<file path="config.mk">
export PLATFORM = asap7
export DESIGN_NAME = clk_div_prog
export DESIGN_NICKNAME = d
export VERILOG_FILES = /design/src/rtl/clk_div_prog.sv
export SDC_FILE = /design/constraint.sdc
export NUM_CORES = 1
export LEC_CHECK = 0
export ABC_AREA = 1
export ABC_CLOCK_PERIOD_IN_PS = 680
export BUFFER_PORTS_ARGS = -buffer_cell BUFx3_ASAP7_75t_R
export CORE_ASPECT_RATIO = 0.6
export CORE_UTILIZATION = 30
export CORNER = BC
export CTS_BUF_LIST = BUFx4_ASAP7_75t_R BUFx8_ASAP7_75t_R BUFx16f_ASAP7_75t_R
export DETAILED_ROUTE_END_ITERATION = 16
export GPL_TIMING_DRIVEN = 0
export PLACE_DENSITY_LB_ADDON = 0.15
export SYNTH_ARGS = -nofsm -noshare
export SYNTH_HDL_FRONTEND = slang
export SYNTH_SLANG_ARGS = --single-unit
</file>
<file path="constraint.sdc">
# times in ps, capacitances in fF
create_clock -name clk -period 680 [get_ports clk]
set_input_delay 34 -clock clk [delete_from_list [all_inputs] [get_ports clk]]
set_output_delay 34 -clock clk [all_outputs]
set_load 2 [all_outputs]
</file>
<file path="src/rtl/clk_div_prog.sv">
// Runtime-programmable integer clock divider with 50% duty for even and odd ratios.
// Ratio changes and start/stop are deferred to output-period boundaries so clk_out never glitches.
module clk_div_prog #(
  parameter int unsigned DIV_W       = 8,
  parameter int unsigned DEFAULT_DIV = 3
) (
  input  logic             clk,
  input  logic             rst,
  input  logic             en,
  input  logic [DIV_W-1:0] div_in,
  input  logic             load,
  output logic             clk_out,
  output logic             tick,
  output logic             ack,
  output logic             err,
  output logic             running
);

  typedef enum logic [1:0] {
    IDLE,
    RUN,
    STOPPING
  } state_t;

  state_t           state_q, state_d;
  logic [DIV_W-1:0] cnt_q, cnt_d;
  logic [DIV_W-1:0] div_q, div_d;
  logic [DIV_W-1:0] pend_q, pend_d;
  logic             pend_valid_q, pend_valid_d;
  logic             p_q, p_d;
  logic             n_q;
  logic             ack_q, ack_d;
  logic             err_q, err_d;
  logic             load_ok;
  logic             boundary;

  assign load_ok  = load && (div_in >= DIV_W'(2));
  assign boundary = (cnt_q == div_q - DIV_W'(1));

  always_comb begin
    state_d      = state_q;
    cnt_d        = cnt_q;
    div_d        = div_q;
    pend_d       = pend_q;
    pend_valid_d = pend_valid_q;
    ack_d        = 1'b0;
    err_d        = load && !load_ok;

    if (load_ok) begin
      pend_d       = div_in;
      pend_valid_d = 1'b1;
    end

    case (state_q)
      IDLE: begin
        cnt_d = '0;
        if (load_ok) begin
          div_d        = div_in;
          pend_valid_d = 1'b0;
          ack_d        = 1'b1;
        end else if (pend_valid_q) begin
          div_d        = pend_q;
          pend_valid_d = 1'b0;
          ack_d        = 1'b1;
        end
        if (en) state_d = RUN;
      end
      RUN, STOPPING: begin
        cnt_d = boundary ? '0 : cnt_q + DIV_W'(1);
        if (boundary) begin
          // A load sampled on the boundary itself stays pending for the next boundary.
          if (pend_valid_q) begin
            div_d        = pend_q;
            ack_d        = 1'b1;
            pend_valid_d = load_ok;
          end
          state_d = en ? RUN : IDLE;
        end else begin
          state_d = en ? RUN : STOPPING;
        end
      end
      default: state_d = IDLE;
    endcase

    // p_q is registered from next-state values so it lines up with cnt_q of the same cycle.
    p_d = (state_d != IDLE) && (cnt_d < (div_d >> 1));
  end

  always_ff @(posedge clk or posedge rst) begin
    if (rst) begin
      state_q      <= IDLE;
      cnt_q        <= '0;
      div_q        <= DIV_W'(DEFAULT_DIV);
      pend_q       <= '0;
      pend_valid_q <= 1'b0;
      p_q          <= 1'b0;
      ack_q        <= 1'b0;
      err_q        <= 1'b0;
    end else begin
      state_q      <= state_d;
      cnt_q        <= cnt_d;
      div_q        <= div_d;
      pend_q       <= pend_d;
      pend_valid_q <= pend_valid_d;
      p_q          <= p_d;
      ack_q        <= ack_d;
      err_q        <= err_d;
    end
  end

  // Half-cycle extension of the high phase for odd ratios.
  always_ff @(negedge clk or posedge rst) begin
    if (rst) n_q <= 1'b0;
    else     n_q <= p_q & div_q[0];
  end

  assign clk_out = p_q | n_q;
  assign tick    = (state_q == RUN) && (cnt_q == '0);
  assign ack     = ack_q;
  assign err     = err_q;
  assign running = (state_q != IDLE);

endmodule

</file>
==> flow_summary.toml, run 1 <==
[status]
status = "finished clean"

[yosys]
syn_avg_cell_area_um2 = 0.120
synth.area.top_cells = "DFFASRHQNx1, NAND2x1, AOI21x1, INVx1, NOR2x1"
yosys_most_used_dff = "DFFASRHQNx1"
ys_ff_latch = 31
synthArstFlopShare_pct = 100
ys_warn_count = 1
seq_area_frac_synth_pct = 29.4
syn-cell-area_um2 = 40.0
synth_cell_types = 34
synth_top_area_share_pct = 29.4
synth_top_area_cell = "DFFASRHQNx1"
synthCells = 334

[clocking]
cts_resized = 0
cts_made_buffers = 5
root_buffer = "BUFx4"
cts_setup_buffers = 0
cts_max_path_buffers = 2
cts.htree.levels = 2
clk_latency_ps = 48
clk_pin_slew_ps = 16
clkSinkCount = 31
ctsHoldBuffers = 0
cts_tree = "built"

[worst_setup_path]
crit_required_ps = 646
cp_top_family = "flip-flops"
endpoint_kind = "output pin"
critPathMaxFanout = 1
regToRegSetupSlack_ps = 264
path_cells = "NAND2x1, BUFx3"
cp-start-kind = "flop"
worst-path-buf-inv = 1
arrival_ps = 455
crit_type = "flop to output pin"
crit_path_top_delay_cell = "DFFASRHQNx1"
slowest_delay_ps = 40

[cells_and_area]
multi_input_area_um2 = 24.0
fill_cells = 660
area_growth_pct = 13.8
final_common_cell = "INVx1"
nets = 399
drive_gt1_share_pct = 21.6
antenna_cells = 0
design_area_um2 = 45.5
mostFrequentLayoutCells = "INVx1, NAND2x1, DFFASRHQNx1, TIEHIx1, NOR2x1"
seq_area_um2 = 11.8

[detailed_routing]
wl_per_cell_um = 1.95
postRouteAntennaNets = 0
drt_iter0_drc = 53
viasPerCell = 6.36
drc = 0
drt_wl_total_um = 880
first_pass_iters = 3
vias = 2874

[grt]
globalRoute.totalOverflow = 0
grt_max_degree = 32
grt_use_total_pct = 6.05
grt_pass1_vias = 2579
grt_first_pass_wirelength_um = 1380

[timing]
worst_pin_slew_ps = 207
fin_skew_ps = 7.82
rsz0062_at_grt = "false"
hold_slack_ps = 5.45
hold_violations = 0
finalSetupTns_ps = 0
relSlewSlack_pct = 35.2
setup_viol = 0
finalMaxSlewViolations = 0

[worst_hold_path]
hp-class = "input pin to flop"

[power_and_ir_drop]
power.density_nw_per_um2 = 11500
p_leak_nw = 23.5
irDropWorstVdd_mv = 3.03

[placement]
dpl.hpwl_um = 728
port_buffers = 16
post_dp_cell_area_um2 = 44.6
routabilityCongestion = 0.553

[floorplanning]
num_io_pins = 17
die_w_um = 16.9
die_h_um = 10.9
rows = 32
core_um2 = 128
fp.dieArea_um2 = 185
start_util_pct = 31.2

[run]
cap_violations = 0
## layer usage
| metal | part of all wire, % | vias to the layer above | global-route usage [%] | wire length (um) |
|---|---|---|---|---|
| M3 | 39 | 81 | 9.49 | 346 |
| M1 | - | 1125 | - | - |
| M4 | 4.5 | 19 | 1.75 | 40 |
| M5 | 1.8 | 0 | 1.20 | 16 |
| M2 | 54 | 1649 | 17.4 | 476 |
| M6 | 0 | 0 | 0 | 0 |
| M7 | 0 | - | 0 | 0 |
## sequential cells by signal, indices dropped and copies added, names as in the netlist
name	count
cnt_q	8
div_q	8
pend_q	8
state_q	2
ack	1
err	1
n_q	1
p_q	1
pend_valid_q	1
## report_power, final
part           switching [W]  internal [W]  total (W)
clock              0.0000255     0.0000345  0.0000600
sequential         0.0000183     0.0000827   0.000101
combinational       0.000230      0.000133   0.000363
total               0.000274      0.000250   0.000524
## Yosys cell counts (3+ instances only)
| cell | n |
|---|---|
| NAND2x1 | 42 |
| XOR2x2 | 9 |
| AOI21x1 | 28 |
| BUFx2 | 7 |
| BUFx6f | 3 |
| AO21x1 | 21 |
| NOR2x1 | 30 |
| INVx1 | 66 |
| NOR2x2 | 3 |
| AND3x1 | 8 |
| AO22x1 | 3 |
| DFFASRHQNx1 | 31 |
| OAI21x1 | 18 |
| XNOR2x2 | 3 |
| INVx2 | 6 |
| OA21x2 | 7 |
| NOR3x1 | 8 |
| AND2x2 | 13 |
| NAND3x1 | 8 |
## worst paths after layout
| check | from | to | cells past startpoint |
|---|---|---|---|
| min in group asynchronous | rst | pend_q[1] | 2 |
| hold reg to reg | pend_q[7] | pend_q[7] | 2 |
| setup reg to reg | div_q[0] | n_q | 2 |
| max in group asynchronous | rst | n_q | 2 |
| hold / removal | load | err | 2 |
| setup / recovery | n_q | clk_out | 2 |
## kinds of logic after synthesis
family / after synthesis / share of synthesized area [%]
AND/OR/NAND/NOR: 121 / 31.0
AO/OA/AOI/OAI: 86 / 24.1
buffers and inverters: 83 / 10.6
flip-flops: 31 / 29.4
XOR/XNOR: 12 / 4.81
other: 1 / 0.109
## area by class of cell
class	instances	area share (%)
tap	64	4.10
clock inverter	1	0.0960
inverter	72	7.17
tie	31	2.98
multi-input combinational	219	52.6
sequential	31	25.8
timing repair buffer	16	3.07
clock buffer	8	2.11
buffer	10	2.08
## metrics by stage
stage	util (%)	setup slack [ps]	power, W	cells
2_1_floorplan	-	255	0.000423	364
3_3_place_gp	34.8	226	0.000465	444
3_5_place_dp	34.8	226	0.000468	444
4_1_cts	35.5	189	0.000527	452
5_1_grt	35.5	185	0.000545	452
6_report	35.5	191	0.000524	452
(Power assumes the default switching activity.)
==> run 2, diff against run 1 <==
ABC_CLOCK_PERIOD_IN_PS = 420   (was 680)
clock period = 420 ps   (was 680 ps; I/O delays follow)
==> flow_summary.toml, run 2 (same netlist as run 1, synthesis figures left out) <==
[status]
status = "finished clean"

[worst_setup_path]
arrival_ps = 325
regToRegSetupSlack_ps = 78
path_cells = "NAND2x1, BUFx3"
crit_type = "flop to output pin"
crit_path_top_delay_cell = "DFFASRHQNx1"
slowest_delay_ps = 40
cp-start-kind = "flop"
endpoint_kind = "output pin"
r2r_start = "div_q[2]"
r2r_end = "p_q"
critPathMaxFanout = 1
crit_path_start = "n_q"
crit_required_ps = 399
ff2ff_path_depth = 16

[worst_hold_path]
hp-class = "input pin to flop"
min_from = "div_in[5]"
hold_depth = 3
holdPathEnd = "pend_q[5]"

[detailed_routing]
drt_iter0_drc = 55
drc = 0
vias = 2859
viasPerCell = 6.30
postRouteAntennaNets = 0
first_pass_iters = 3
drt_wl_total_um = 880
wl_per_cell_um = 1.94

[floorplanning]
start_util_pct = 31.2
num_io_pins = 17
die_h_um = 10.9
rows = 32
fp.dieArea_um2 = 185
core_um2 = 128
die_w_um = 16.9

[grt]
grt_first_pass_wirelength_um = 1380
grt_max_degree = 32
grt_use_total_pct = 6.05
grt_pass1_vias = 2587
globalRoute.totalOverflow = 0

[clocking]
clk_pin_slew_ps = 16
cts_made_buffers = 5
cts_tree = "built"
cts.htree.levels = 2
cts_max_path_buffers = 2
clkSinkCount = 31
root_buffer = "BUFx4"
clk_latency_ps = 48

[power_and_ir_drop]
pwr-share-clk_pct = 11.4
switching_share_pct = 52.3
combPwrFrac_pct = 69.3
p_leak_nw = 23.6
power.internal_w = 0.000405
netSwitchingPower_w = 0.000444
power.total_w = 0.000849
power.density_nw_per_um2 = 18600
irDropWorstVdd_mv = 4.94
power_frac_seq_pct = 19.3

[timing]
finalMaxSlewViolations = 0
setup_viol = 0
hold_violations = 0
hold_slack_ps = 3.46
worst_slack_ps = 73.6
worst_pin_slew_ps = 208
relSlewSlack_pct = 35.1
finalSetupTns_ps = 0
fin_skew_ps = 7.82
rsz0062_at_grt = "false"

[cells_and_area]
final_util_pct = 35.6
antenna_cells = 0
nets = 401
mostFrequentLayoutCells = "INVx1, NAND2x1, DFFASRHQNx1, TIEHIx1, NOR2x1"
final_common_cell = "INVx1"
area_growth_pct = 14.2
drive_gt1_share_pct = 22.1
largestRegisters = "cnt_q x8, div_q x8, pend_q x8"
fill_cells = 662

[placement]
dpl.hpwl_um = 728
dp_slack_ps = 83.2
port_buffers = 16
routabilityCongestion = 0.553

[run]
cap_violations = 0
## run 2: cell count changes in the layout (fill, tap and decap cells not counted)
cell,previous run,this run
BUFx2,7,9
## run 2: final cells by class
type | count | area, um2 | share of cell area (%)
Buffer | 10 | 0.948 | 2.07
Clock buffer | 8 | 0.962 | 2.11
Clock inverter | 1 | 0.0437 | 0.0957
Inverter | 72 | 3.27 | 7.15
Multi-Input combinational cell | 219 | 24.0 | 52.4
Sequential cell | 31 | 11.8 | 25.7
Tap cell | 64 | 1.87 | 4.08
Tie cell | 31 | 1.36 | 2.97
Timing Repair Buffer | 18 | 1.55 | 3.38
## run 2: through the flow
step | cell area, um2 | cells
2_1_floorplan | 41.3 | 364
6_report | 45.7 | 454
5_1_grt | 45.7 | 454
3_5_place_dp | 44.6 | 444
3_3_place_gp | 44.6 | 444
4_1_cts | 45.7 | 454
## run 2: worst max-delay path, delay by kind of cell (launching register included)
family | cells | cell delay [ps]
flip-flops | 1 | 40
buffers and inverters | 1 | 15
AND/OR/NAND/NOR | 1 | 10
## run 2: per-layer routing
metal / routed length (um) / track usage, %
M3: 346 / 9.49
M2: 478 / 17.4
M7: 0 / 0
M4: 39 / 1.75
M6: 0 / 0
M5: 16 / 1.20
## run 2: how the worst max path moves through the flow
stage	end	slack, ps
after floorplan	p_q	120
after global placement	p_q	84
after detailed placement	p_q	83
after CTS	clk_out	72
after global routing	p_q	65
final	clk_out	74
## run 2: power groups by stage
| stage | registers [W] | clock network (W) | logic [W] |
|---|---|---|---|
| 6_report | 0.000164 | 0.0000970 | 0.000588 |
| 5_1_grt | 0.000166 | 0.000102 | 0.000615 |
| 4_1_cts | 0.000164 | 0.0000984 | 0.000591 |
| 3_5_place_dp | 0.000167 | 0.00000130 | 0.000589 |
| 3_3_place_gp | 0.000166 | 0.00000130 | 0.000586 |
| 2_1_floorplan | 0.000162 | 0.00000130 | 0.000522 |
## run 2: timing repair
item	in CTS	in global routing
gates resized for setup	0	0
hold buffers	2	0
setup buffers	0	0
endpoints found under the hold margin	4	0
==> run 3, diff against run 2 <==
ABC_CLOCK_PERIOD_IN_PS = 310   (was 420)
clock period = 310 ps   (was 420 ps; I/O delays follow)
==> flow_summary.toml, run 3 (same netlist as run 1, synthesis figures left out) <==
[status]
status = "finished clean"

[detailed_routing]
postRouteAntennaNets = 0
viasPerCell = 6.30
drc = 0
wl_per_cell_um = 1.89
drt_iter0_drc = 51
vias = 3001
first_pass_iters = 3
drt_wl_total_um = 900

[clocking]
clk_latency_ps = 47
cts_made_buffers = 5
clk_pin_slew_ps = 15
cts.htree.levels = 2
cts_tree = "built"
clkSinkCount = 31
root_buffer = "BUFx4"
cts_max_path_buffers = 2

[worst_setup_path]
crit_required_ps = 338
crit_type = "flop to flop"
endpoint_kind = "flop"
critPathMaxFanout = 7
cp-start-kind = "flop"
arrival_ps = 326

[floorplanning]
rows = 32
fp.dieArea_um2 = 185
start_util_pct = 31.2
num_io_pins = 17
die_h_um = 10.9
core_um2 = 128
die_w_um = 16.9

[timing]
max_clock_freq_mhz = 3350
finalMaxSlewViolations = 0
setup_viol = 0
hold_slack_ps = 1.97
post-route-period-util_pct = 96.2
fin_skew_ps = 7.78
period_needed_ps = 298
relSlewSlack_pct = 34.4
hold_violations = 0
worst_pin_slew_ps = 210

[grt]
grt_max_degree = 32
grt_pass1_vias = 2663
globalRoute.totalOverflow = 0
grt_first_pass_wirelength_um = 1400
grt_use_total_pct = 6.14

[placement]
dpl.hpwl_um = 728
routabilityCongestion = 0.553
dp_cells = 444
port_buffers = 16

[power_and_ir_drop]
pwr-share-clk_pct = 10.6
netSwitchingPower_w = 0.000620
power.internal_w = 0.000607
power.density_nw_per_um2 = 25700
combPwrFrac_pct = 71.7
power_frac_seq_pct = 17.7
p_leak_nw = 25.7
irDropWorstVdd_mv = 5.84
switching_share_pct = 50.6

[cells_and_area]
mostFrequentLayoutCells = "INVx1, NAND2x1, DFFASRHQNx1, TIEHIx1"
multi_input_area_um2 = 24.0
drive_gt1_share_pct = 26.5
final_util_pct = 37.2
fill_cells = 679
area_growth_pct = 19.4
largestRegisters = "cnt_q x8, div_q x8, pend_q x8"
nets = 423
seq_area_um2 = 11.8
antenna_cells = 0
final_cells = 476
final_common_cell = "INVx1"

[worst_hold_path]
hp-class = "input pin to flop"

[run]
cap_violations = 0
## run 3: power by group through the flow
stage,Clock (W),Combinational (W),Sequential [W]
floorplan,0.00000176,0.000707,0.000219
global placement,0.00000176,0.000794,0.000225
detailed placement,0.00000176,0.000798,0.000226
CTS,0.000133,0.000859,0.000217
global route,0.000138,0.000918,0.000219
finish,0.000131,0.000880,0.000217
## run 3: through the flow
stage / setup WS, ps / instance area, um2 / setup TNS [ps] / total power, W
6_report: 11.8 / 47.8 / 0 / 0.00123
5_1_grt: -0.903 / 47.8 / -0.903 / 0.00128
4_1_cts: 1.83 / 47.0 / 0 / 0.00121
3_5_place_dp: -26.8 / 44.6 / -27.0 / 0.00103
3_3_place_gp: -25.6 / 44.6 / -25.6 / 0.00102
2_1_floorplan: 10.0 / 41.3 / 0 / 0.000928
## run 3: worst max-delay path: stages, from the launching register on
cell,delay [ps]
DFFASRHQNx1,43
BUFx6f,18
NAND2x2,17
NOR2x2,16
AOI21x1,19
OAI21x1,15
INVx2,8
OAI21x1,10
NOR2x2,16
AOI21x1,13
BUFx6f,18
AOI21x1,15
INVx2,9
AOI21x1,13
NOR2x1,12
NAND2x1,12
NOR2x1,10
AOI21x1,12
## run 3: worst paths after layout
path / start / endpoint / slack, ps / depth (start not counted)
setup / recovery: div_q[0] / p_q / 12 / 17
hold / removal: div_in[2] / pend_q[2] / 2 / 4
setup reg to reg: div_q[0] / p_q / 12 / 17
hold reg to reg: pend_q[7] / pend_q[7] / 49 / 2
max in group asynchronous: rst / n_q / 111 / 2
min in group asynchronous: rst / pend_q[1] / 24 / 2
## run 3: what timing repair did
item,in CTS,in global routing
gates resized for setup,1,0
endpoints found under the hold margin,7,0
pin swaps,2,12
hold buffers,7,0
endpoints found under the setup margin,3,1
cloned,0,0
setup buffers,8,9
## run 3: layout make-up
type | instances | area share [%]
Buffer | 10 | 1.98
Clock buffer | 8 | 2.01
Clock inverter | 1 | 0.0915
Inverter | 72 | 6.84
Multi-Input combinational cell | 219 | 50.3
Sequential cell | 31 | 24.6
Tap cell | 64 | 3.91
Tie cell | 31 | 2.84
Timing Repair Buffer | 40 | 7.48
## run 3: routing by layer
layer	wire length (um)	GRT usage (%)	up-vias
M7	0	0	-
M6	0	0	0
M5	16	1.20	0
M4	37	1.54	20
M3	360	9.70	95
M2	485	17.8	1713
M1	-	-	1173
